Note: the PDK is modified. The flow below ran on IHP SG13G2 with a modified .lib file, in which the cells' delays, pin capacitances and power were randomly rescaled. The results are therefore not those of the original IHP SG13G2. The other PDK files (.lef, .gds, wire RC) are unchanged.

<file path="src/rtl/alu_mdu_ctrl_if.sv">
// EX-stage bus between the pipeline and the ALU/multiply control block.
// The pipeline drives the decode fields and operands (master).
// The control block returns the ALU select, the multiply status and the product (slave).
interface alu_mdu_ctrl_if #(
  parameter int WIDTH = 32
);
  // Instruction fields and operands coming from the EX stage
  logic             valid_i;
  logic             flush_i;
  logic [5:0]       funct_i;
  logic [1:0]       ALUOp_i;
  logic [WIDTH-1:0] rs_data_i;
  logic [WIDTH-1:0] rt_data_i;

  // Decode results and multiply status going back to the pipeline
  logic [2:0]       ALUCtrl_o;
  logic             illegal_o;
  logic             is_mul_o;
  logic             mdu_busy_o;
  logic             mdu_done_o;
  logic [WIDTH-1:0] mdu_result_o;

  // EX stage / hazard-unit side
  modport master (
    output valid_i, flush_i, funct_i, ALUOp_i, rs_data_i, rt_data_i,
    input  ALUCtrl_o, illegal_o, is_mul_o, mdu_busy_o, mdu_done_o, mdu_result_o
  );

  // Control block side
  modport slave (
    input  valid_i, flush_i, funct_i, ALUOp_i, rs_data_i, rt_data_i,
    output ALUCtrl_o, illegal_o, is_mul_o, mdu_busy_o, mdu_done_o, mdu_result_o
  );
endinterface

</file>
<file path="src/rtl/alu_mdu_ctrl.sv">
// ALU control for the EX stage of the pipelined MIPS core.
// ALUOp/funct decode is combinational. The mul funct is not sent to the
// single-cycle ALU: it runs in a local shift-add multiplier that retires
// BITS_PER_CYCLE multiplier bits per clock. The hazard unit is stalled
// through mdu_busy_o until the one-cycle mdu_done_o pulse.
module alu_mdu_ctrl #(
  parameter int WIDTH          = 32,
  parameter int BITS_PER_CYCLE = 1    // 1, 2, 4 or 8; must divide WIDTH
) (
  input  logic          clk_i,
  input  logic          rst_i,
  alu_mdu_ctrl_if.slave bus
);

  localparam int STEPS = WIDTH / BITS_PER_CYCLE;
  localparam int CNT_W = $clog2(STEPS + 1);
  localparam logic [CNT_W-1:0] LAST_STEP = CNT_W'(STEPS - 1);

  localparam logic [5:0] FUNCT_ADD = 6'b100000;
  localparam logic [5:0] FUNCT_SUB = 6'b100010;
  localparam logic [5:0] FUNCT_AND = 6'b100100;
  localparam logic [5:0] FUNCT_OR  = 6'b100101;
  localparam logic [5:0] FUNCT_SLT = 6'b101010;
  localparam logic [5:0] FUNCT_MUL = 6'b011000;

  localparam logic [2:0] CTRL_AND = 3'b000;
  localparam logic [2:0] CTRL_OR  = 3'b001;
  localparam logic [2:0] CTRL_ADD = 3'b010;
  localparam logic [2:0] CTRL_SLT = 3'b011;
  localparam logic [2:0] CTRL_SUB = 3'b110;

  typedef enum logic [1:0] {
    ST_IDLE = 2'd0,
    ST_MUL  = 2'd1,
    ST_DONE = 2'd2
  } state_t;

  state_t           state_q;
  logic [CNT_W-1:0] count_q;
  logic [WIDTH-1:0] acc_q;
  logic [WIDTH-1:0] mcand_q;
  logic [WIDTH-1:0] mplier_q;
  logic [WIDTH-1:0] result_q;
  logic             done_q;

  logic [2:0]       alu_ctrl;
  logic             illegal;
  logic             is_mul;
  logic             accept;
  logic [WIDTH-1:0] partial;
  logic [WIDTH-1:0] acc_d;

  // Partial-product terms: one shifted copy of the multiplicand per
  // multiplier bit retired this cycle, zero when that bit is clear.
  logic [WIDTH-1:0] pp_terms [BITS_PER_CYCLE];

  generate
    for (genvar gi = 0; gi < BITS_PER_CYCLE; gi++) begin : g_pp
      assign pp_terms[gi] = mplier_q[gi] ? (mcand_q << gi) : '0;
    end
  endgenerate

  // ALUOp/funct decode; unknown functs fall back to add and flag illegal
  always_comb begin
    alu_ctrl = CTRL_ADD;
    illegal  = 1'b0;
    is_mul   = 1'b0;
    case (bus.ALUOp_i)
      2'b00: alu_ctrl = CTRL_ADD;
      2'b01: alu_ctrl = CTRL_SUB;
      default: begin
        case (bus.funct_i)
          FUNCT_ADD: alu_ctrl = CTRL_ADD;
          FUNCT_SUB: alu_ctrl = CTRL_SUB;
          FUNCT_AND: alu_ctrl = CTRL_AND;
          FUNCT_OR:  alu_ctrl = CTRL_OR;
          FUNCT_SLT: alu_ctrl = CTRL_SLT;
          FUNCT_MUL: begin
            alu_ctrl = CTRL_ADD;
            is_mul   = 1'b1;
          end
          default: begin
            alu_ctrl = CTRL_ADD;
            illegal  = 1'b1;
          end
        endcase
      end
    endcase
  end

  // Sum the partial-product terms and fold them into the accumulator
  always_comb begin
    partial = '0;
    for (int i = 0; i < BITS_PER_CYCLE; i++) begin
      partial = partial + pp_terms[i];
    end
    acc_d = acc_q + partial;
  end

  assign accept = bus.valid_i & is_mul & ~bus.flush_i;

  // Multiply sequencer: IDLE -> MUL (STEPS updates) -> DONE -> IDLE
  always_ff @(posedge clk_i or posedge rst_i) begin
    if (rst_i) begin
      state_q  <= ST_IDLE;
      count_q  <= '0;
      acc_q    <= '0;
      mcand_q  <= '0;
      mplier_q <= '0;
      result_q <= '0;
      done_q   <= 1'b0;
    end else begin
      done_q <= 1'b0;
      case (state_q)
        ST_IDLE: begin
          if (accept) begin
            mcand_q  <= bus.rs_data_i;
            mplier_q <= bus.rt_data_i;
            acc_q    <= '0;
            count_q  <= '0;
            state_q  <= ST_MUL;
          end
        end
        ST_MUL: begin
          if (bus.flush_i) begin
            // Squashed instruction: drop the product, keep the old result
            state_q <= ST_IDLE;
          end else begin
            acc_q    <= acc_d;
            mcand_q  <= mcand_q << BITS_PER_CYCLE;
            mplier_q <= mplier_q >> BITS_PER_CYCLE;
            count_q  <= count_q + CNT_W'(1);
            if (count_q == LAST_STEP) begin
              result_q <= acc_d;
              done_q   <= 1'b1;
              state_q  <= ST_DONE;
            end
          end
        end
        ST_DONE: begin
          // The mul sitting in EX now is the one completing, so never
          // re-accept here; a following mul starts next cycle.
          state_q <= ST_IDLE;
        end
        default: state_q <= ST_IDLE;
      endcase
    end
  end

  assign bus.ALUCtrl_o    = alu_ctrl;
  assign bus.illegal_o    = illegal;
  assign bus.is_mul_o     = is_mul;
  assign bus.mdu_busy_o   = ((state_q == ST_IDLE) & accept) | (state_q == ST_MUL);
  assign bus.mdu_done_o   = done_q;
  assign bus.mdu_result_o = result_q;

endmodule

</file>
<file path="src/flat_wrapper.sv">
// flat-port wrapper written by rule: the top's interface ports become plain ports
module alu_mdu_ctrl_flat 
#(
  parameter int WIDTH          = 32,
  parameter int BITS_PER_CYCLE = 1                                      
)
  (clk_i, rst_i, bus_valid_i, bus_flush_i, bus_funct_i, bus_ALUOp_i, bus_rs_data_i, bus_rt_data_i, bus_ALUCtrl_o, bus_illegal_o, bus_is_mul_o, bus_mdu_busy_o, bus_mdu_done_o, bus_mdu_result_o);
  alu_mdu_ctrl_if #(.WIDTH(WIDTH)) bus_i ();
  input  logic clk_i;
  input  logic rst_i;
  input wire logic [$bits(bus_i.valid_i)-1:0] bus_valid_i;
  input wire logic [$bits(bus_i.flush_i)-1:0] bus_flush_i;
  input wire logic [$bits(bus_i.funct_i)-1:0] bus_funct_i;
  input wire logic [$bits(bus_i.ALUOp_i)-1:0] bus_ALUOp_i;
  input wire logic [$bits(bus_i.rs_data_i)-1:0] bus_rs_data_i;
  input wire logic [$bits(bus_i.rt_data_i)-1:0] bus_rt_data_i;
  output wire logic [$bits(bus_i.ALUCtrl_o)-1:0] bus_ALUCtrl_o;
  output wire logic [$bits(bus_i.illegal_o)-1:0] bus_illegal_o;
  output wire logic [$bits(bus_i.is_mul_o)-1:0] bus_is_mul_o;
  output wire logic [$bits(bus_i.mdu_busy_o)-1:0] bus_mdu_busy_o;
  output wire logic [$bits(bus_i.mdu_done_o)-1:0] bus_mdu_done_o;
  output wire logic [$bits(bus_i.mdu_result_o)-1:0] bus_mdu_result_o;
  assign bus_i.valid_i = bus_valid_i;
  assign bus_i.flush_i = bus_flush_i;
  assign bus_i.funct_i = bus_funct_i;
  assign bus_i.ALUOp_i = bus_ALUOp_i;
  assign bus_i.rs_data_i = bus_rs_data_i;
  assign bus_i.rt_data_i = bus_rt_data_i;
  assign bus_ALUCtrl_o = bus_i.ALUCtrl_o;
  assign bus_illegal_o = bus_i.illegal_o;
  assign bus_is_mul_o = bus_i.is_mul_o;
  assign bus_mdu_busy_o = bus_i.mdu_busy_o;
  assign bus_mdu_done_o = bus_i.mdu_done_o;
  assign bus_mdu_result_o = bus_i.mdu_result_o;
  alu_mdu_ctrl #(.WIDTH(WIDTH), .BITS_PER_CYCLE(BITS_PER_CYCLE)) u_core (.clk_i(clk_i), .rst_i(rst_i), .bus(bus_i));
endmodule
</file>
<file path="config.mk">
export PLATFORM = ihp-sg13g2
export DESIGN_NAME = alu_mdu_ctrl_flat
export DESIGN_NICKNAME = d
export VERILOG_FILES = /design/src/rtl/alu_mdu_ctrl_if.sv /design/src/rtl/alu_mdu_ctrl.sv /design/src/flat_wrapper.sv
export SDC_FILE = /design/constraint.sdc
export NUM_CORES = 1
export LEC_CHECK = 0
export BUFFER_PORTS_ARGS = -buffer_cell sg13g2_buf_1
export CORE_MARGIN = 20
export CORE_UTILIZATION = 60
export CTS_CLUSTER_DIAMETER = 40
export DETAILED_ROUTE_END_ITERATION = 10
export LIB_FILES = /design/modified/sg13g2_stdcell_typ_1p20V_25C.lib
export PLACE_DENSITY = 0.83
export SLEW_MARGIN = 10
export SYNTH_ARGS = -nofsm -noshare
export SYNTH_HDL_FRONTEND = slang
export SYNTH_SLANG_ARGS = --single-unit
export TNS_END_PERCENT = 1
</file>
<file path="constraint.sdc">
create_clock -name clk_i -period 9.25 [get_ports clk_i]
set_input_delay 0.925 -clock clk_i [delete_from_list [all_inputs] [get_ports clk_i]]
set_output_delay 0.925 -clock clk_i [all_outputs]
set_load 0.05 [all_outputs]
</file>
<file path="ihp-sg13g2_excerpts/config.mk">
# Some lines of ihp-sg13g2/config.mk
# The design's config.mk overrides what is set with ?=.
export DONT_USE_CELLS += \
sg13g2_lgcp_1 \
sg13g2_sighold \
sg13g2_slgcp_1 \
sg13g2_dfrbp_2
export IO_PLACER_V ?= Metal2
export IO_PLACER_H ?= Metal3
export MIN_ROUTING_LAYER    ?= Metal2
export MAX_ROUTING_LAYER    ?= Metal5
</file>
<file path="ihp-sg13g2_excerpts/tech.lef">
# Some lines of ihp-sg13g2/lef/sg13g2_tech.lef
LAYER Metal2
  TYPE ROUTING ;
  DIRECTION VERTICAL ;
  PITCH 0.48 ;
  WIDTH 0.20 ;
END Metal2
LAYER Metal3
  TYPE ROUTING ;
  DIRECTION HORIZONTAL ;
  PITCH 0.42 ;
  WIDTH 0.20 ;
END Metal3
LAYER Metal4
  TYPE ROUTING ;
  DIRECTION VERTICAL ;
  PITCH 0.48 ;
  WIDTH 0.20 ;
END Metal4
LAYER Metal5
  TYPE ROUTING ;
  DIRECTION HORIZONTAL ;
  PITCH 0.42 ;
  WIDTH 0.20 ;
END Metal5
# Some lines of ihp-sg13g2/lef/sg13g2_stdcell.lef
SITE CoreSite
  CLASS CORE ;
  SIZE 0.48 BY 3.78 ;
END CoreSite
</file>
<file path="ihp-sg13g2_excerpts/setRC.tcl">
# Some lines of ihp-sg13g2/setRC.tcl
# kohm/um and pF/um, for estimates until the routed wires are extracted.
set_layer_rc -layer Metal2 -resistance 2.53519E-03 -capacitance 1.69121E-04
set_layer_rc -layer Metal3 -resistance 1.54329E-03 -capacitance 1.82832E-04
set_layer_rc -layer Metal4 -resistance 6.31424E-04 -capacitance 1.66454E-04
set_layer_rc -layer Metal5 -resistance 6.84051E-04 -capacitance 8.57431E-05
set_wire_rc -signal -resistance 2.07259E-03 -capacitance 1.73072E-04
set_wire_rc -clock -resistance 2.48603E-03 -capacitance 1.44812E-04
</file>
<file path="ihp-sg13g2_excerpts/modified/cells.lib">
/* modified .lib: these are not the original PDK's values */
/* An excerpt, not the whole library; the values are the modified ones that the flow read. It holds,
   for a selection of cell families, the type with the most instances after synthesis of the first
   run. It also covers part of the worst setup path after layout of the first run. Some of that
   path's arcs have their delay table, with only the index points near the path's slews and loads.
   Where several tables fit an arc's edges, the slowest sets its delay; tables that set no delay on
   this path are left out. Further tables are examples, with their first few index points only.
   Everything else is left out. */
/* /design/modified/sg13g2_stdcell_typ_1p20V_25C.lib (modified) */
library (sg13g2_stdcell_typ_1p20V_25C) {
  delay_model : table_lookup;
  capacitive_load_unit (1,pf);
  leakage_power_unit : "1pW";
  time_unit : "1ns";
  voltage_unit : "1V";
  nom_voltage : 1.2;
  power_lut_template (POWER_7x7ds1) {
    variable_1 : input_transition_time;
    variable_2 : total_output_net_capacitance;
  }
  lu_table_template (TIMING_DELAY_7x7ds1) {
    variable_1 : input_net_transition;
    variable_2 : total_output_net_capacitance;
  }
  power_lut_template (passive_POWER_7x1ds1) {
    variable_1 : input_transition_time;
  }
  cell (sg13g2_a21oi_1) {
    area : 9.072;
    cell_leakage_power : 146.531;
    pin (Y) {
      direction : "output";
      function : "!((A1*A2)+B1)";
    }
    pin (A1) {
      direction : "input";
      capacitance : 0.00328517;
      rise_capacitance : 0.00325465;
      fall_capacitance : 0.00331569;
    }
    pin (A2) {
      direction : "input";
      capacitance : 0.00332394;
      rise_capacitance : 0.00337444;
      fall_capacitance : 0.00327344;
    }
    pin (B1) {
      direction : "input";
      capacitance : 0.00313734;
      rise_capacitance : 0.00321419;
      fall_capacitance : 0.00306049;
    }
  }
  cell (sg13g2_a221oi_1) {
    area : 14.5152;
    pin (Y) {
      direction : "output";
      function : "!((A1*A2)+(B1*B2)+C1)";
      timing () {
        related_pin : "B2";
        timing_sense : negative_unate;
        timing_type : combinational;
        when : "(A1 * !A2 * B1 * !C1)";
        cell_rise (TIMING_DELAY_7x7ds1) {
          index_1 ("0.0966, 0.174");
          index_2 ("0.001, 0.0234, 0.039");
          values ( \
            "0.181235, 0.448995, 0.631984", \
            "0.20946, 0.484574, 0.667785" \
          );
        }
      }
    }
    pin (A1) {
      direction : "input";
      capacitance : 0.00323354;
      rise_capacitance : 0.00320596;
      fall_capacitance : 0.00326112;
    }
    pin (A2) {
      direction : "input";
      capacitance : 0.00327269;
      rise_capacitance : 0.00332533;
      fall_capacitance : 0.00322007;
    }
    pin (B1) {
      direction : "input";
      capacitance : 0.00318774;
      rise_capacitance : 0.00317867;
      fall_capacitance : 0.00319681;
    }
    pin (B2) {
      direction : "input";
      capacitance : 0.00329244;
      rise_capacitance : 0.00336292;
      fall_capacitance : 0.00322197;
    }
    pin (C1) {
      direction : "input";
      capacitance : 0.00311293;
      rise_capacitance : 0.00319737;
      fall_capacitance : 0.00302849;
    }
  }
  cell (sg13g2_and2_1) {
    area : 9.072;
    cell_leakage_power : 101.831;
    pin (X) {
      direction : "output";
      function : "(A*B)";
    }
    pin (A) {
      direction : "input";
      capacitance : 0.00211032;
      rise_capacitance : 0.00211183;
      fall_capacitance : 0.00210881;
    }
    pin (B) {
      direction : "input";
      capacitance : 0.00210498;
      rise_capacitance : 0.00214928;
      fall_capacitance : 0.00206067;
    }
  }
  cell (sg13g2_and4_2) {
    area : 16.3296;
    pin (X) {
      direction : "output";
      function : "(A*B*C*D)";
      timing () {
        related_pin : "C";
        timing_sense : positive_unate;
        timing_type : combinational;
        cell_fall (TIMING_DELAY_7x7ds1) {
          index_1 ("0.0186, 0.0966");
          index_2 ("0.001, 0.0468");
          values ( \
            "0.113351, 0.202825", \
            "0.168035, 0.258491" \
          );
        }
      }
    }
    pin (A) {
      direction : "input";
      capacitance : 0.00197015;
      rise_capacitance : 0.00196291;
      fall_capacitance : 0.00197739;
    }
    pin (B) {
      direction : "input";
      capacitance : 0.00206884;
      rise_capacitance : 0.00210133;
      fall_capacitance : 0.00203636;
    }
    pin (C) {
      direction : "input";
      capacitance : 0.00206702;
      rise_capacitance : 0.0021072;
      fall_capacitance : 0.00202685;
    }
    pin (D) {
      direction : "input";
      capacitance : 0.00207259;
      rise_capacitance : 0.00212058;
      fall_capacitance : 0.00202461;
    }
  }
  cell (sg13g2_buf_1) {
    area : 7.2576;
    cell_leakage_power : 102.595;
    pin (X) {
      direction : "output";
      function : "A";
      timing () {
        related_pin : "A";
        timing_sense : positive_unate;
        timing_type : combinational;
        cell_rise (TIMING_DELAY_7x7ds1) {
          index_1 ("0.0186, 0.0966, 0.174, 0.3294");
          index_2 ("0.001, 0.0234, 0.039, 0.0648");
          values ( \
            "0.0675932, 0.156828, 0.216092, 0.313914", \
            "0.112845, 0.20295, 0.26231, 0.359978", \
            "0.141152, 0.232259, 0.291506, 0.389339", \
            "0.180755, 0.275677, 0.334813, 0.432204" \
          );
        }
      }
    }
    pin (A) {
      direction : "input";
      capacitance : 0.00224076;
      rise_capacitance : 0.0022698;
      fall_capacitance : 0.00221171;
    }
  }
  cell (sg13g2_dfrbpq_1) {
    area : 48.9888;
    cell_leakage_power : 648.355;
    pin (Q) {
      direction : "output";
      function : "IQ";
      timing () {
        related_pin : "CLK";
        timing_sense : non_unate;
        timing_type : rising_edge;
        cell_rise (TIMING_DELAY_7x7ds1) {
          index_1 ("0.0186, 0.0966");
          index_2 ("0.0234, 0.039, 0.0648");
          values ( \
            "0.336765, 0.402605, 0.511848", \
            "0.394747, 0.460764, 0.569462" \
          );
        }
      }
    }
    pin (CLK) {
      direction : "input";
      capacitance : 0.00293586;
      rise_capacitance : 0.00314751;
      fall_capacitance : 0.00268893;
      internal_power () {
        rise_power (passive_POWER_7x1ds1) {
          index_1 ("0.0186, 0.0966");
          values ( \
            "0.0148027, 0.0142851" \
          );
        }
      }
    }
    pin (D) {
      direction : "input";
      capacitance : 0.0015048;
      rise_capacitance : 0.0014941;
      fall_capacitance : 0.0015155;
    }
    pin (RESET_B) {
      direction : "input";
      capacitance : 0.00539186;
      rise_capacitance : 0.00540239;
      fall_capacitance : 0.00538308;
    }
    ff (IQ,IQN) {
      clear : "RESET_B'";
      clocked_on : "CLK";
      next_state : "D";
    }
  }
  cell (sg13g2_inv_1) {
    area : 5.4432;
    cell_leakage_power : 63.6332;
    pin (Y) {
      direction : "output";
      function : "!(A)";
      timing () {
        related_pin : "A";
        timing_sense : negative_unate;
        timing_type : combinational;
        cell_rise (TIMING_DELAY_7x7ds1) {
          index_1 ("0.0186, 0.0966");
          index_2 ("0.001, 0.0234, 0.039");
          values ( \
            "0.0287906, 0.118856, 0.179392", \
            "0.0557668, 0.178331, 0.241279" \
          );
        }
      }
    }
    pin (A) {
      direction : "input";
      capacitance : 0.00312552;
      rise_capacitance : 0.00318193;
      fall_capacitance : 0.00306912;
    }
  }
  cell (sg13g2_mux2_1) {
    area : 18.144;
    cell_leakage_power : 339.948;
    pin (X) {
      direction : "output";
      function : "(!S*A0)+(S*A1)";
      timing () {
        related_pin : "S";
        timing_sense : negative_unate;
        timing_type : combinational;
        when : "(A0 * !A1)";
        cell_fall (TIMING_DELAY_7x7ds1) {
          index_1 ("0.174, 0.3294");
          index_2 ("0.001, 0.0234");
          values ( \
            "0.264774, 0.35504", \
            "0.306581, 0.396975" \
          );
        }
      }
    }
    pin (A0) {
      direction : "input";
      capacitance : 0.00316983;
      rise_capacitance : 0.00321823;
      fall_capacitance : 0.00312141;
    }
    pin (A1) {
      direction : "input";
      capacitance : 0.00328846;
      rise_capacitance : 0.00333667;
      fall_capacitance : 0.00324024;
    }
    pin (S) {
      direction : "input";
      capacitance : 0.00575735;
      rise_capacitance : 0.00581011;
      fall_capacitance : 0.00570459;
    }
  }
  cell (sg13g2_nand2_1) {
    area : 7.2576;
    cell_leakage_power : 108.057;
    pin (Y) {
      direction : "output";
      function : "!(A*B)";
      timing () {
        related_pin : "A";
        timing_sense : negative_unate;
        timing_type : combinational;
        cell_fall (TIMING_DELAY_7x7ds1) {
          index_1 ("0.174, 0.3294, 0.6408");
          index_2 ("0.001, 0.0234, 0.039");
          values ( \
            "0.0618263, 0.189126, 0.253979", \
            "0.078334, 0.241726, 0.317806", \
            "0.101744, 0.319342, 0.416415" \
          );
        }
      }
      internal_power () {
        related_pin : "B";
        rise_power (POWER_7x7ds1) {
          index_1 ("0.0186, 0.0966, 0.174");
          index_2 ("0.001, 0.0234, 0.039");
          values ( \
            "0.00161125, 0.00173311, 0.00171273", \
            "0.00148524, 0.00162067, 0.00162496", \
            "0.00158133, 0.00156973, 0.00160038" \
          );
        }
      }
    }
    pin (A) {
      direction : "input";
      capacitance : 0.00274163;
      rise_capacitance : 0.00278126;
      fall_capacitance : 0.00270201;
    }
    pin (B) {
      direction : "input";
      capacitance : 0.00282921;
      rise_capacitance : 0.00294123;
      fall_capacitance : 0.00271719;
    }
  }
  cell (sg13g2_nor2_1) {
    area : 7.2576;
    cell_leakage_power : 67.9973;
    pin (Y) {
      direction : "output";
      function : "!(A+B)";
    }
    pin (A) {
      direction : "input";
      capacitance : 0.00246295;
      rise_capacitance : 0.00243987;
      fall_capacitance : 0.00248604;
    }
    pin (B) {
      direction : "input";
      capacitance : 0.00236444;
      rise_capacitance : 0.00242414;
      fall_capacitance : 0.00230473;
    }
  }
  cell (sg13g2_nor2b_1) {
    area : 9.072;
    pin (Y) {
      direction : "output";
      function : "!(A+!B_N)";
      timing () {
        related_pin : "A";
        timing_sense : negative_unate;
        timing_type : combinational;
        cell_rise (TIMING_DELAY_7x7ds1) {
          index_1 ("0.0186, 0.0966, 0.174, 0.3294");
          index_2 ("0.001, 0.0234");
          values ( \
            "0.0377945, 0.179854", \
            "0.0623319, 0.217595", \
            "0.0755594, 0.253378", \
            "0.0936011, 0.315639" \
          );
        }
      }
    }
    pin (A) {
      direction : "input";
      capacitance : 0.00236802;
      rise_capacitance : 0.00242788;
      fall_capacitance : 0.00230816;
    }
    pin (B_N) {
      direction : "input";
      capacitance : 0.0018354;
      rise_capacitance : 0.00185987;
      fall_capacitance : 0.00181095;
    }
  }
  cell (sg13g2_o21ai_1) {
    area : 9.072;
    cell_leakage_power : 191.226;
    pin (Y) {
      direction : "output";
      function : "!((A1+A2)*B1)";
      timing () {
        related_pin : "A2";
        timing_sense : negative_unate;
        timing_type : combinational;
        cell_fall (TIMING_DELAY_7x7ds1) {
          index_1 ("0.174, 0.3294");
          index_2 ("0.001, 0.0234");
          values ( \
            "0.0775294, 0.203582", \
            "0.0930109, 0.251535" \
          );
        }
      }
      internal_power () {
        related_pin : "B1";
        rise_power (POWER_7x7ds1) {
          index_1 ("0.0186, 0.0966");
          index_2 ("0.001, 0.0234, 0.039");
          values ( \
            "0.00165709, 0.00215961, 0.00215215", \
            "0.00150703, 0.00192866, 0.00196679" \
          );
        }
      }
    }
    pin (A1) {
      direction : "input";
      capacitance : 0.00350641;
      rise_capacitance : 0.00360275;
      fall_capacitance : 0.00341008;
    }
    pin (A2) {
      direction : "input";
      capacitance : 0.00347422;
      rise_capacitance : 0.00366864;
      fall_capacitance : 0.00327981;
    }
    pin (B1) {
      direction : "input";
      capacitance : 0.00333802;
      rise_capacitance : 0.0034316;
      fall_capacitance : 0.00324443;
    }
  }
  cell (sg13g2_or2_1) {
    area : 9.072;
    cell_leakage_power : 96.5118;
    pin (X) {
      direction : "output";
      function : "(A+B)";
      timing () {
        related_pin : "A";
        timing_sense : positive_unate;
        timing_type : combinational;
        cell_rise (TIMING_DELAY_7x7ds1) {
          index_1 ("0.0186, 0.0966, 0.174");
          index_2 ("0.001, 0.0234, 0.039");
          values ( \
            "0.057494, 0.124788, 0.169089", \
            "0.095401, 0.163229, 0.207584", \
            "0.119847, 0.188561, 0.232875" \
          );
        }
      }
    }
    pin (A) {
      direction : "input";
      capacitance : 0.00204906;
      rise_capacitance : 0.00204122;
      fall_capacitance : 0.0020569;
    }
    pin (B) {
      direction : "input";
      capacitance : 0.00190661;
      rise_capacitance : 0.00194964;
      fall_capacitance : 0.00186357;
    }
  }
  cell (sg13g2_xnor2_1) {
    area : 14.5152;
    cell_leakage_power : 235.668;
    pin (Y) {
      direction : "output";
      function : "!(A^B)";
      timing () {
        related_pin : "A";
        timing_sense : non_unate;
        timing_type : combinational;
        cell_rise (TIMING_DELAY_7x7ds1) {
          index_1 ("0.0186, 0.0966, 0.174");
          index_2 ("0.001, 0.0234");
          values ( \
            "0.056028, 0.192007", \
            "0.0843959, 0.22514", \
            "0.102019, 0.253758" \
          );
        }
      }
    }
    pin (A) {
      direction : "input";
      capacitance : 0.00567801;
      rise_capacitance : 0.00571153;
      fall_capacitance : 0.00564449;
    }
    pin (B) {
      direction : "input";
      capacitance : 0.00513919;
      rise_capacitance : 0.00516071;
      fall_capacitance : 0.00511768;
    }
  }
}
</file>
The following results are with the modified .lib, not the original.
The excerpt's cells in the synthesized netlist of the first run
{"lib_cell": "nand2_1", "count": 193, "total_area_um2": 1400.7}
{"lib_cell": "o21ai_1", "count": 185, "total_area_um2": 1678.3}
{"lib_cell": "dfrbpq_1", "count": 137, "total_area_um2": 6711.5}
{"lib_cell": "a21oi_1", "count": 107, "total_area_um2": 970.7}
{"lib_cell": "buf_1", "count": 77, "total_area_um2": 558.8}
{"lib_cell": "and2_1", "count": 60, "total_area_um2": 544.3}
{"lib_cell": "nor2_1", "count": 56, "total_area_um2": 406.4}
{"lib_cell": "inv_1", "count": 41, "total_area_um2": 223.2}
{"lib_cell": "xnor2_1", "count": 32, "total_area_um2": 464.5}
{"lib_cell": "nor2b_1", "count": 24, "total_area_um2": 217.7}
{"lib_cell": "or2_1", "count": 14, "total_area_um2": 127.0}
{"lib_cell": "mux2_1", "count": 13, "total_area_um2": 235.9}
{"lib_cell": "a221oi_1", "count": 11, "total_area_um2": 159.7}
{"lib_cell": "and4_2", "count": 1, "total_area_um2": 16.3}
{"lib_cell": "other types (23)", "count": 231, "total_area_um2": 2778.7}
{"lib_cell": "total", "count": 1182, "total_area_um2": 16493.8}

Slew, load and delay along the final worst setup path of the first run
Loads are pin plus wire capacitance. Wire resistance can move a delay away from a plain table lookup.
{"block": "layout_launch", "kind": "reg2reg", "launch_clk_at_ns": 0.5256}
{"lib_cell": "dfrbpq_1", "arc": "CLK->Q", "edges": "rise->rise", "input_wire_delay_ns": 0.0000, "input_slew_ns": 0.0395, "fanout": 7, "load_pF": 0.0283, "cell_delay_ns": 0.3727, "t_out_ns": 0.8984}
{"lib_cell": "buf_1", "arc": "A->X", "edges": "rise->rise", "input_wire_delay_ns": 0.0003, "input_slew_ns": 0.1831, "fanout": 6, "load_pF": 0.0238, "cell_delay_ns": 0.2362, "t_out_ns": 1.1348}
{"lib_cell": "buf_1", "arc": "A->X", "edges": "rise->rise", "input_wire_delay_ns": 0.0002, "input_slew_ns": 0.1414, "fanout": 6, "load_pF": 0.0225, "cell_delay_ns": 0.2162, "t_out_ns": 1.3512}
{"lib_cell": "buf_1", "arc": "A->X", "edges": "rise->rise", "input_wire_delay_ns": 0.0002, "input_slew_ns": 0.1355, "fanout": 8, "load_pF": 0.0338, "cell_delay_ns": 0.2569, "t_out_ns": 1.6082}
{"lib_cell": "and3_1", "arc": "C->X", "edges": "rise->rise", "input_wire_delay_ns": 0.0002, "input_slew_ns": 0.1952, "fanout": 2, "load_pF": 0.0071, "cell_delay_ns": 0.2373, "t_out_ns": 1.8457}
{"lib_cell": "nor3_1", "arc": "C->Y", "edges": "rise->fall", "input_wire_delay_ns": 0.0000, "input_slew_ns": 0.0690, "fanout": 1, "load_pF": 0.0026, "cell_delay_ns": 0.0468, "t_out_ns": 1.8926}
{"lib_cell": "and4_2", "arc": "C->X", "edges": "fall->fall", "input_wire_delay_ns": 0.0000, "input_slew_ns": 0.0521, "fanout": 2, "load_pF": 0.0121, "cell_delay_ns": 0.1585, "t_out_ns": 2.0511}
{"lib_cell": "a21oi_2", "arc": "A1->Y", "edges": "fall->rise", "input_wire_delay_ns": 0.0001, "input_slew_ns": 0.0495, "fanout": 4, "load_pF": 0.0222, "cell_delay_ns": 0.1551, "t_out_ns": 2.2063}
{"lib_cell": "a21o_1", "arc": "A2->X", "edges": "rise->rise", "input_wire_delay_ns": 0.0004, "input_slew_ns": 0.1552, "fanout": 8, "load_pF": 0.0425, "cell_delay_ns": 0.3479, "t_out_ns": 2.5546}
{"lib_cell": "nand2_1", "arc": "A->Y", "edges": "rise->fall", "input_wire_delay_ns": 0.0009, "input_slew_ns": 0.2393, "fanout": 4, "load_pF": 0.0185, "cell_delay_ns": 0.1799, "t_out_ns": 2.7353}
{"lib_cell": "a221oi_1", "arc": "B2->Y", "edges": "fall->rise", "input_wire_delay_ns": 0.0001, "input_slew_ns": 0.1488, "fanout": 2, "load_pF": 0.0088, "cell_delay_ns": 0.2958, "t_out_ns": 3.0312}
{"lib_cell": "a21o_1", "arc": "A2->X", "edges": "rise->rise", "input_wire_delay_ns": 0.0001, "input_slew_ns": 0.2388, "fanout": 3, "load_pF": 0.0130, "cell_delay_ns": 0.2612, "t_out_ns": 3.2925}
{"lib_cell": "a221oi_1", "arc": "B1->Y", "edges": "rise->fall", "input_wire_delay_ns": 0.0002, "input_slew_ns": 0.0901, "fanout": 1, "load_pF": 0.0052, "cell_delay_ns": 0.1253, "t_out_ns": 3.4180}
{"lib_cell": "nor2b_1", "arc": "A->Y", "edges": "fall->rise", "input_wire_delay_ns": 0.0000, "input_slew_ns": 0.1272, "fanout": 2, "load_pF": 0.0173, "cell_delay_ns": 0.1867, "t_out_ns": 3.6048}
{"lib_cell": "mux2_1", "arc": "S->X", "edges": "rise->fall", "input_wire_delay_ns": 0.0002, "input_slew_ns": 0.1806, "fanout": 1, "load_pF": 0.0048, "cell_delay_ns": 0.2820, "t_out_ns": 3.8871}
{"lib_cell": "nor3_1", "arc": "A->Y", "edges": "fall->rise", "input_wire_delay_ns": 0.0001, "input_slew_ns": 0.0550, "fanout": 2, "load_pF": 0.0135, "cell_delay_ns": 0.2139, "t_out_ns": 4.1010}
{"lib_cell": "o21ai_1", "arc": "A2->Y", "edges": "rise->fall", "input_wire_delay_ns": 0.0002, "input_slew_ns": 0.2144, "fanout": 1, "load_pF": 0.0028, "cell_delay_ns": 0.0922, "t_out_ns": 4.1935}
{"block": "layout_path_end", "arrival_ns": 4.1935, "t_required_ns": 9.5809, "slack_ns": 5.3874}

The following results are with the modified .lib, not the original.
==> flow_metrics.py, run 1 <==
metrics = {
    "status": {
        "outcome": "finished, violations left",
        "violations": "fanout limit",
    },
    "synth": {
        "yosysTopAreaCellShare_pct": 40.7,
        "syn_avg_cell_area_um2": 14.0,
        "yosys.area.top_type": "dfrbpq_1",
        "ys.flop_type": "dfrbpq_1",
        "ys_types": 37,
        "synthTopCellsByArea": "dfrbpq_1 41%, o21ai_1 10%, nand2_1 8.5%",
        "yosysWarnings": 1,
        "syn_area_um2": 16500,
        "syn-instance-count": 1182,
        "syn-num-nets": 1258,
        "seq_area_frac_synth_pct": 40.7,
        "synth.ff_latch_count": 137,
    },
    "global_routing": {
        "grt_pass1_vias": 8270,
        "antenna_found_initial": 0,
        "grt-ovfl-total": 0,
        "grt_pass1_wl_mm": 51.7,
        "grt_usage_pct": 10.3,
        "grt_max_degree": 17,
    },
    "placed_design": {
        "placed_cell_area_um2": 17000,
        "place.gp.congestion": 0.560,
        "portBuffers": 114,
        "dp_hpwl_mm": 25.1,
    },
    "floorplan": {
        "start_util_pct": 61.3,
        "die_area_um2": 42400,
        "io_pins": 115,
        "fp-row-count": 43,
        "die_w_um": 206,
        "core-area_um2": 26900,
        "taps": 0,
        "die-height_um": 206,
    },
    "timing": {
        "setup_viol": 0,
        "finalCriticalPeriod_ns": 3.86,
        "maxSlewViolCount": 0,
        "tightestPinTransition_ns": 0.491,
        "fmax_mhz": 259,
        "rsz0062_at_grt": "false",
        "fin_skew_ns": 0.00990,
        "tns_ns": 0,
        "fanout_violations": 1,
        "finalCritPeriodShare_pct": 41.8,
        "final_hold_viol_count": 0,
        "relSlewSlack_pct": 80.4,
    },
    "detailed_routing": {
        "vias": 8607,
        "first_pass_iters": 5,
        "drt_wl_total_mm": 32.8,
        "drt_iter0_markers": 435,
        "drc": 0,
        "ant_nets": 0,
        "vias_per_cell": 6.33,
        "wl_per_cell_um": 24.1,
    },
    "clock_network": {
        "clkSinkCount": 137,
        "clk_path_buf_depth": 3,
        "htree_levels": 5,
        "path_clk_slew_ns": 0.04,
        "numCtsBuffers": 49,
        "cts_tree": "done",
        "postCtsHoldBufs": 0,
        "cts_resized": 0,
        "cts_setup_buffers": 0,
        "cts-root-buf": "buf_8",
        "clk_latency_ns": 0.53,
    },
    "job": {
        "drv_cap": 0,
    },
    "final_layout": {
        "antenna_cells": 0,
        "stdcell_area_um2": 18600,
        "final_cell_mix": "232 x buf_1, 193 x nand2_1, 185 x o21ai_1",
        "final_common_cell": "buf_1",
        "syn2layout_area_growth_pct": 12.7,
        "nets": 1429,
        "final_util_pct": 69.1,
        "layout-drive-gt1-share_pct": 4.71,
        "nFillCells": 1362,
    },
    "critical_path": {
        "criticalPathCategory": "register to register",
        "worst-path-max-fanout": 8,
        "crit_path_end_kind": "register",
        "start_kind": "register",
        "worstPathArrival_ns": 4.19,
        "cp.required_ns": 9.58,
    },
    "pwr": {
        "peakVddDrop_v": 0.00333,
        "finalPower_mw": 2.25,
        "cellPowerDensity_nw_per_um2": 121,
        "cellLeakagePower_nw": 647,
    },
    "min_path": {
        "holdCritPathClass": "register to register",
    },
}
==> worst paths after layout <==
check | depth (start not counted) | start | end | slack [ns]
min in group asynchronous | 2 | rst_i | u_core.mplier_q[23] | 0.82
max in group asynchronous | 8 | rst_i | u_core.bus.mdu_result_o[14] | 6.28
worst min-delay path | 2 | u_core.bus.mdu_result_o[5] | u_core.bus.mdu_result_o[5] | 0.39
worst min register to register | 2 | u_core.bus.mdu_result_o[5] | u_core.bus.mdu_result_o[5] | 0.39
worst max-delay path | 16 | u_core.mplier_q[0] | u_core.acc_q[24] | 5.39
worst max register to register | 16 | u_core.mplier_q[0] | u_core.acc_q[24] | 5.39
==> power breakdown <==
part	switching (mW)	internal (mW)
Sequential	0.0418	1.17
Clock	0.222	0.606
Combinational	0.118	0.0841
==> metal layers <==
metal	vias up	GRT usage, %	routed length, µm
Metal4	0	0.456	1580
Metal2	3879	26.0	16800
Metal1	4453	-	-
Metal5	-	0	0
Metal3	275	16.0	14400
==> cells in the mapped netlist (13+ instances only) <==
| library cell | n |
|---|---|
| buf_1 | 77 |
| a21oi_1 | 107 |
| nor2_1 | 56 |
| xor2_1 | 22 |
| or2_1 | 14 |
| nand3_1 | 35 |
| nor3_1 | 25 |
| nand2_1 | 193 |
| dfrbpq_1 | 137 |
| mux2_1 | 13 |
| buf_4 | 16 |
| a21o_1 | 29 |
| xnor2_1 | 32 |
| a22oi_1 | 25 |
| inv_1 | 41 |
| o21ai_1 | 185 |
| and2_1 | 60 |
| nor2b_1 | 24 |
==> worst max-delay path, stage by stage (launching register included) <==
cell and delay [ns]:
dfrbpq_1 0.37, buf_1 0.24, buf_1 0.22, buf_1 0.26, and3_1 0.24, nor3_1 0.05
and4_2 0.16, a21oi_2 0.16, a21o_1 0.35, nand2_1 0.18, a221oi_1 0.30, a21o_1 0.26
a221oi_1 0.13, nor2b_1 0.19, mux2_1 0.28, nor3_1 0.21, o21ai_1 0.09
==> kinds of logic after synthesis <==
kind of cell | Yosys count | share of synthesized area, %
buffers and inverters | 156 | 8.43
AOI/OAI and AO/OA | 363 | 21.4
xor gates and xnor gates | 54 | 4.75
DFF | 137 | 40.7
and+or+nand+nor | 459 | 23.3
muxes | 13 | 1.43
==> final cells by class <==
| class | instances | area [µm²] | area share [%] |
|---|---|---|---|
| multi-input cells | 889 | 8390 | 45.2 |
| flip-flops and latches | 137 | 6710 | 36.1 |
| repair buffers | 232 | 1680 | 9.06 |
| clock buffers | 49 | 1500 | 8.09 |
| inverters | 44 | 245 | 1.32 |
| clock inverters | 9 | 49.0 | 0.264 |
==> metrics by stage <==
step / hold slack, ns / cells / setup WS, ns
6_report: 0.392 / 1360 / 5.39
3_3_place_gp: 0.378 / 1302 / 5.66
5_1_grt: 0.416 / 1360 / 5.16
2_1_floorplan: 0.371 / 1182 / 4.26
3_5_place_dp: 0.385 / 1302 / 5.47
4_1_cts: 0.398 / 1360 / 5.44
==> registers in the layout (all words and copies together) (netlist names) <==
register                 count
u_core.bus.mdu_result_o     32
u_core.bus.mdu_done_o        1
u_core.mplier_q             32
u_core.acc_q                32
u_core.count_q               6
u_core.mcand_q              32
u_core.state_q               2
Note: power is estimated with default switching activity, not from simulation.
==> run 2, diff against run 1 <==
==> constraint.sdc (replaced) <==
create_clock -name clk_i -period 3.6 [get_ports clk_i]
set_input_delay 0.36 -clock clk_i [delete_from_list [all_inputs] [get_ports clk_i]]
set_output_delay 0.36 -clock clk_i [all_outputs]
set_load 0.05 [all_outputs]
The following results are with the modified .lib, not the original.
==> flow_metrics.py, run 2 (synthesis gave the netlist of run 1 again) <==
metrics = {
    "critical_path": {
        "reg2reg_setup_slack_ns": 0.21,
        "worstPathCellList": "buf_1, a21oi_1, nor3_1, and4_2, nand3b_1, a21o_1, a21oi_2, a21o_1, o21ai_1, o21ai_1, nand2_1, a221oi_1, a21o_1, a21o_1",
        "worstPathArrival_ns": 3.73,
        "setup.worst_path.end": "u_core.acc_q[29]",
        "crit_path_end_kind": "register",
        "worstReg2RegEnd": "u_core.acc_q[29]",
        "crit_slowest_cell": "dfrbpq_1",
        "worst-path-max-fanout": 8,
        "reg2regPathDepth": 14,
        "cpMostUsedCell": "a21o_1",
        "criticalPathCategory": "register to register",
        "timing.rr.start": "u_core.mplier_q[0]",
        "slowest_delay_ns": 0.42,
        "start_kind": "register",
        "cp.required_ns": 3.94,
        "cp-startpoint": "u_core.mplier_q[0]",
    },
    "floorplan": {
        "taps": 0,
        "fp-row-count": 43,
        "die_area_um2": 42400,
        "die-height_um": 206,
        "core-area_um2": 26900,
        "start_util_pct": 61.3,
        "die_w_um": 206,
        "io_pins": 115,
    },
    "clock_network": {
        "clkSinkCount": 137,
        "path_clk_slew_ns": 0.04,
        "numCtsBuffers": 49,
        "cts_tree": "done",
        "cts-root-buf": "buf_8",
        "clk_path_buf_depth": 3,
        "clk_latency_ns": 0.52,
        "htree_levels": 5,
    },
    "timing": {
        "relSlewSlack_pct": 78.4,
        "tns_ns": 0,
        "final_hold_viol_count": 0,
        "finalCriticalPeriod_ns": 3.39,
        "tightestPinTransition_ns": 0.541,
        "timing.final.ws_setup_ns": 0.207,
        "setup_viol": 0,
        "rsz0062_at_grt": "false",
        "fanout_violations": 1,
        "maxSlewViolCount": 0,
        "fmax_mhz": 295,
        "finalCritPeriodShare_pct": 94.2,
        "fin_skew_ns": 0.00549,
    },
    "final_layout": {
        "nFillCells": 1328,
        "multiInputGateArea_um2": 8390,
        "layout-drive-gt1-share_pct": 4.97,
        "final_cell_mix": "236 x buf_1, 193 x nand2_1, 185 x o21ai_1",
        "nets": 1436,
        "seqCellArea_um2": 6710,
        "layout.cells.non_filler": 1367,
        "antenna_cells": 0,
        "final_common_cell": "buf_1",
        "syn2layout_area_growth_pct": 13.1,
    },
    "min_path": {
        "hold_depth": 3,
        "hp-start": "bus_rs_data_i[0]",
        "holdCritPathClass": "input pin to register",
    },
    "global_routing": {
        "grt_pass1_wl_mm": 52.9,
        "grt-ovfl-total": 0,
        "grt_max_degree": 17,
        "antenna_found_initial": 0,
        "grt_usage_pct": 10.5,
        "grt_pass1_vias": 8490,
    },
    "placed_design": {
        "dp.cells": 1307,
        "portBuffers": 114,
        "dp_hpwl_mm": 25.6,
        "place.gp.congestion": 0.558,
        "dp_slack_ns": 0.214,
    },
    "detailed_routing": {
        "drc": 0,
        "vias": 8692,
        "first_pass_iters": 5,
        "vias_per_cell": 6.36,
        "wl_per_cell_um": 24.5,
        "ant_nets": 0,
        "drt_wl_total_mm": 33.4,
        "drt_iter0_markers": 581,
    },
    "status": {
        "violations": "fanout limit",
        "outcome": "finished, violations left",
    },
    "pwr": {
        "peakVddDrop_v": 0.00609,
        "cellLeakagePower_nw": 649,
        "cellPowerDensity_nw_per_um2": 310,
    },
    "job": {
        "drv_cap": 0,
    },
}
==> run 2: how the worst min path moves through the flow <==
stage	slack, ns	to
2_1_floorplan	0.37	u_core.mplier_q[1]
3_3_place_gp	0.38	u_core.bus.mdu_result_o[15]
3_5_place_dp	0.38	u_core.bus.mdu_result_o[2]
4_1_cts	0.05	u_core.mcand_q[0]
5_1_grt	0.04	u_core.mcand_q[0]
6_report	0.07	u_core.mcand_q[0]
==> run 2: final cells by class <==
| class | count | share of cell area, % |
|---|---|---|
| repair buffers | 239 | 9.36 |
| clock buffers | 49 | 8.07 |
| flip-flops and latches | 137 | 36.0 |
| inverters | 44 | 1.32 |
| clock inverters | 9 | 0.263 |
| multi-input cells | 889 | 45.0 |
==> run 2: power by group <==
group	switching, mW	internal, mW
Sequential	0.111	3.01
Combinational	0.308	0.221
Clock	0.564	1.56
==> run 2: per-stage QoR <==
step,hold WS [ns],instance area (µm²),util [%],total power [mW]
2_1_floorplan,0.371,16500,-,3.59
3_3_place_gp,0.377,17100,63.5,3.64
3_5_place_dp,0.383,17100,63.5,3.66
4_1_cts,0.0479,18600,69.2,5.77
5_1_grt,0.0358,18700,69.3,5.93
6_report,0.0733,18700,69.3,5.78
==> run 2: timing repair <==
action | in CTS | in global routing
hold buffers | 0 | 0
setup buffers | 0 | 2
setup endpoints to repair | 0 | 3
resized for setup | 0 | 1
==> run 2: worst max-delay path: cells and delay by family, from the launching register on <==
kind | cells | cell delay (ns)
flip-flops | 1 | 0.42
AND/OR/NAND/NOR | 4 | 0.68
buffers and inverters | 1 | 0.26
AO/OA/AOI/OAI | 9 | 1.84
==> run 2: routing by layer <==
metal	vias up	GRT usage (%)	wire length (µm)
Metal2	3913	26.4	17000
Metal4	8	0.0636	1500
Metal3	297	16.6	14900
Metal1	4474	-	-
Metal5	-	0	15
==> run 3, diff against run 2 <==
--- a/config.mk
+++ b/config.mk
@@ -11,6 +11,7 @@
 export CTS_CLUSTER_DIAMETER = 40
 export DETAILED_ROUTE_END_ITERATION = 10
 export LIB_FILES = /design/modified/sg13g2_stdcell_typ_1p20V_25C.lib
+export MAX_ROUTING_LAYER = Metal4
 export PLACE_DENSITY = 0.83
 export SLEW_MARGIN = 10
 export SYNTH_ARGS = -nofsm -noshare
==> constraint.sdc (replaced) <==
create_clock -name clk_i -period 3.6 [get_ports clk_i]
set_input_delay 0.72 -clock clk_i [delete_from_list [all_inputs] [get_ports clk_i]]
set_output_delay 0.72 -clock clk_i [all_outputs]
set_load 0.05 [all_outputs]
The following results are with the modified .lib, not the original.
==> flow_metrics.py, run 3 (synthesis gave the netlist of run 1 again) <==
metrics = {
    "floorplan": {
        "die-height_um": 206,
        "io_pins": 115,
        "start_util_pct": 61.3,
        "fp-row-count": 43,
        "taps": 0,
        "core-area_um2": 26900,
        "die_area_um2": 42400,
        "die_w_um": 206,
    },
    "critical_path": {
        "slowest_delay_ns": 0.34,
        "timing.rr.start": "u_core.mplier_q[0]",
        "cp-startpoint": "u_core.mplier_q[0]",
        "worst-path-max-fanout": 8,
        "worstPathArrival_ns": 3.59,
        "crit_slowest_cell": "dfrbpq_2",
        "cpMostUsedCell": "a221oi_1",
        "cp.required_ns": 3.93,
        "worstPathCellList": "buf_4, o21ai_1, and3_1, a221oi_1, a21oi_2, nor3_1, a21oi_2, a221oi_1, a21o_1, a221oi_1, nor2b_1, mux2_1, nor3_1, o21ai_1",
        "criticalPathCategory": "register to register",
        "crit_path_end_kind": "register",
        "start_kind": "register",
    },
    "clock_network": {
        "htree_levels": 5,
        "numCtsBuffers": 49,
        "path_clk_slew_ns": 0.04,
        "clkSinkCount": 137,
        "cts-root-buf": "buf_8",
        "clk_latency_ns": 0.53,
        "cts_tree": "done",
        "clk_path_buf_depth": 3,
    },
    "timing": {
        "fmax_mhz": 306,
        "rsz0062_at_grt": "false",
        "maxSlewViolCount": 0,
        "fanout_violations": 1,
        "final_hold_viol_count": 0,
        "holdWs_ns": 0.394,
        "finalCritPeriodShare_pct": 90.7,
        "fin_skew_ns": 0.0187,
        "tightestPinTransition_ns": 0.413,
        "relSlewSlack_pct": 83.5,
        "setup_viol": 0,
        "finalCriticalPeriod_ns": 3.26,
        "tns_ns": 0,
    },
    "status": {
        "outcome": "finished, violations left",
        "violations": "fanout limit",
    },
    "detailed_routing": {
        "ant_nets": 0,
        "first_pass_iters": 5,
        "drt_wl_total_mm": 33.3,
        "drt_iter0_markers": 561,
        "drc": 0,
        "vias_per_cell": 6.35,
        "wl_per_cell_um": 24.4,
        "vias": 8676,
    },
    "global_routing": {
        "grt_pass1_wl_mm": 52.5,
        "grt_usage_pct": 14.5,
        "grt_pass1_vias": 8380,
        "antenna_found_initial": 0,
        "grt-ovfl-total": 0,
        "grt_max_degree": 17,
    },
    "placed_design": {
        "dp_hpwl_mm": 25.7,
        "place.gp.congestion": 0.697,
        "portBuffers": 114,
        "placed_cell_area_um2": 17100,
    },
    "job": {
        "drv_cap": 0,
    },
    "final_layout": {
        "syn2layout_area_growth_pct": 13.1,
        "stdcell_area_um2": 18700,
        "final_cell_mix": "232 x buf_1, 193 x nand2_1, 185 x o21ai_1",
        "nFillCells": 1293,
        "antenna_cells": 0,
        "final_common_cell": "buf_1",
        "final_util_pct": 69.3,
        "layout-drive-gt1-share_pct": 5.42,
        "nets": 1435,
    },
    "pwr": {
        "finalPower_mw": 5.79,
        "peakVddDrop_v": 0.00632,
        "cellPowerDensity_nw_per_um2": 310,
        "cellLeakagePower_nw": 654,
    },
    "min_path": {
        "hp-start": "u_core.bus.mdu_result_o[7]",
        "holdCritPathClass": "register to register",
    },
}
==> run 3: final timing paths <==
path | slack, ns | cells after the start | end
min in group asynchronous | 0.85 | 3 | u_core.mcand_q[5]
setup reg to reg | 0.34 | 14 | u_core.acc_q[24]
max in group asynchronous | 1.94 | 5 | u_core.mcand_q[15]
setup / recovery | 0.34 | 14 | u_core.acc_q[24]
hold reg to reg | 0.39 | 2 | u_core.bus.mdu_result_o[7]
hold / removal | 0.39 | 2 | u_core.bus.mdu_result_o[7]
==> run 3: power by group <==
group / internal, mW / switching, mW
logic: 0.221 / 0.307
registers: 3.01 / 0.108
clock network: 1.56 / 0.575
total: 4.79 / 0.991
==> run 3: critical path, delay by kind of cell (launching register included) <==
kind / cells / cell delay [ns]
AOI/OAI and AO/OA: 8 / 1.54
muxes: 1 / 0.27
and+or+nand+nor: 4 / 0.70
buffers and inverters: 1 / 0.21
DFF: 1 / 0.34
==> run 3: layout make-up <==
cell class / instances / area [µm²] / share of cell area (%)
clock buffer: 49 / 1500 / 8.06
multi-input combinational: 889 / 8400 / 45.0
sequential: 137 / 6710 / 36.0
inverter: 44 / 247 / 1.32
clock inverter: 9 / 49.0 / 0.263
timing repair buffer: 238 / 1740 / 9.35
==> run 3: repair_timing <==
action	4_1_cts	5_1_grt
gates resized for setup	0	6
hold buffers	0	0
setup endpoints to repair	0	8
setup buffers	0	3
==> run 3: routing by layer <==
layer	part of all wire (%)	wire [µm]	global-route usage, %	up-vias
Metal1	-	-	-	4467
Metal2	50	16700	26.0	3887
Metal3	45	14900	16.7	322
Metal4	5.1	1690	0.0212	0
Metal5	0	0	-	-
==> run 3: through the flow <==
| stage | setup WS, ns | instances |
|---|---|---|
| 4_1_cts | 0.101 | 1363 |
| 3_5_place_dp | 0.156 | 1305 |
| 3_3_place_gp | 0.373 | 1305 |
| 5_1_grt | 0.0667 | 1366 |
| 6_report | 0.336 | 1366 |
| 2_1_floorplan | 0.650 | 1182 |
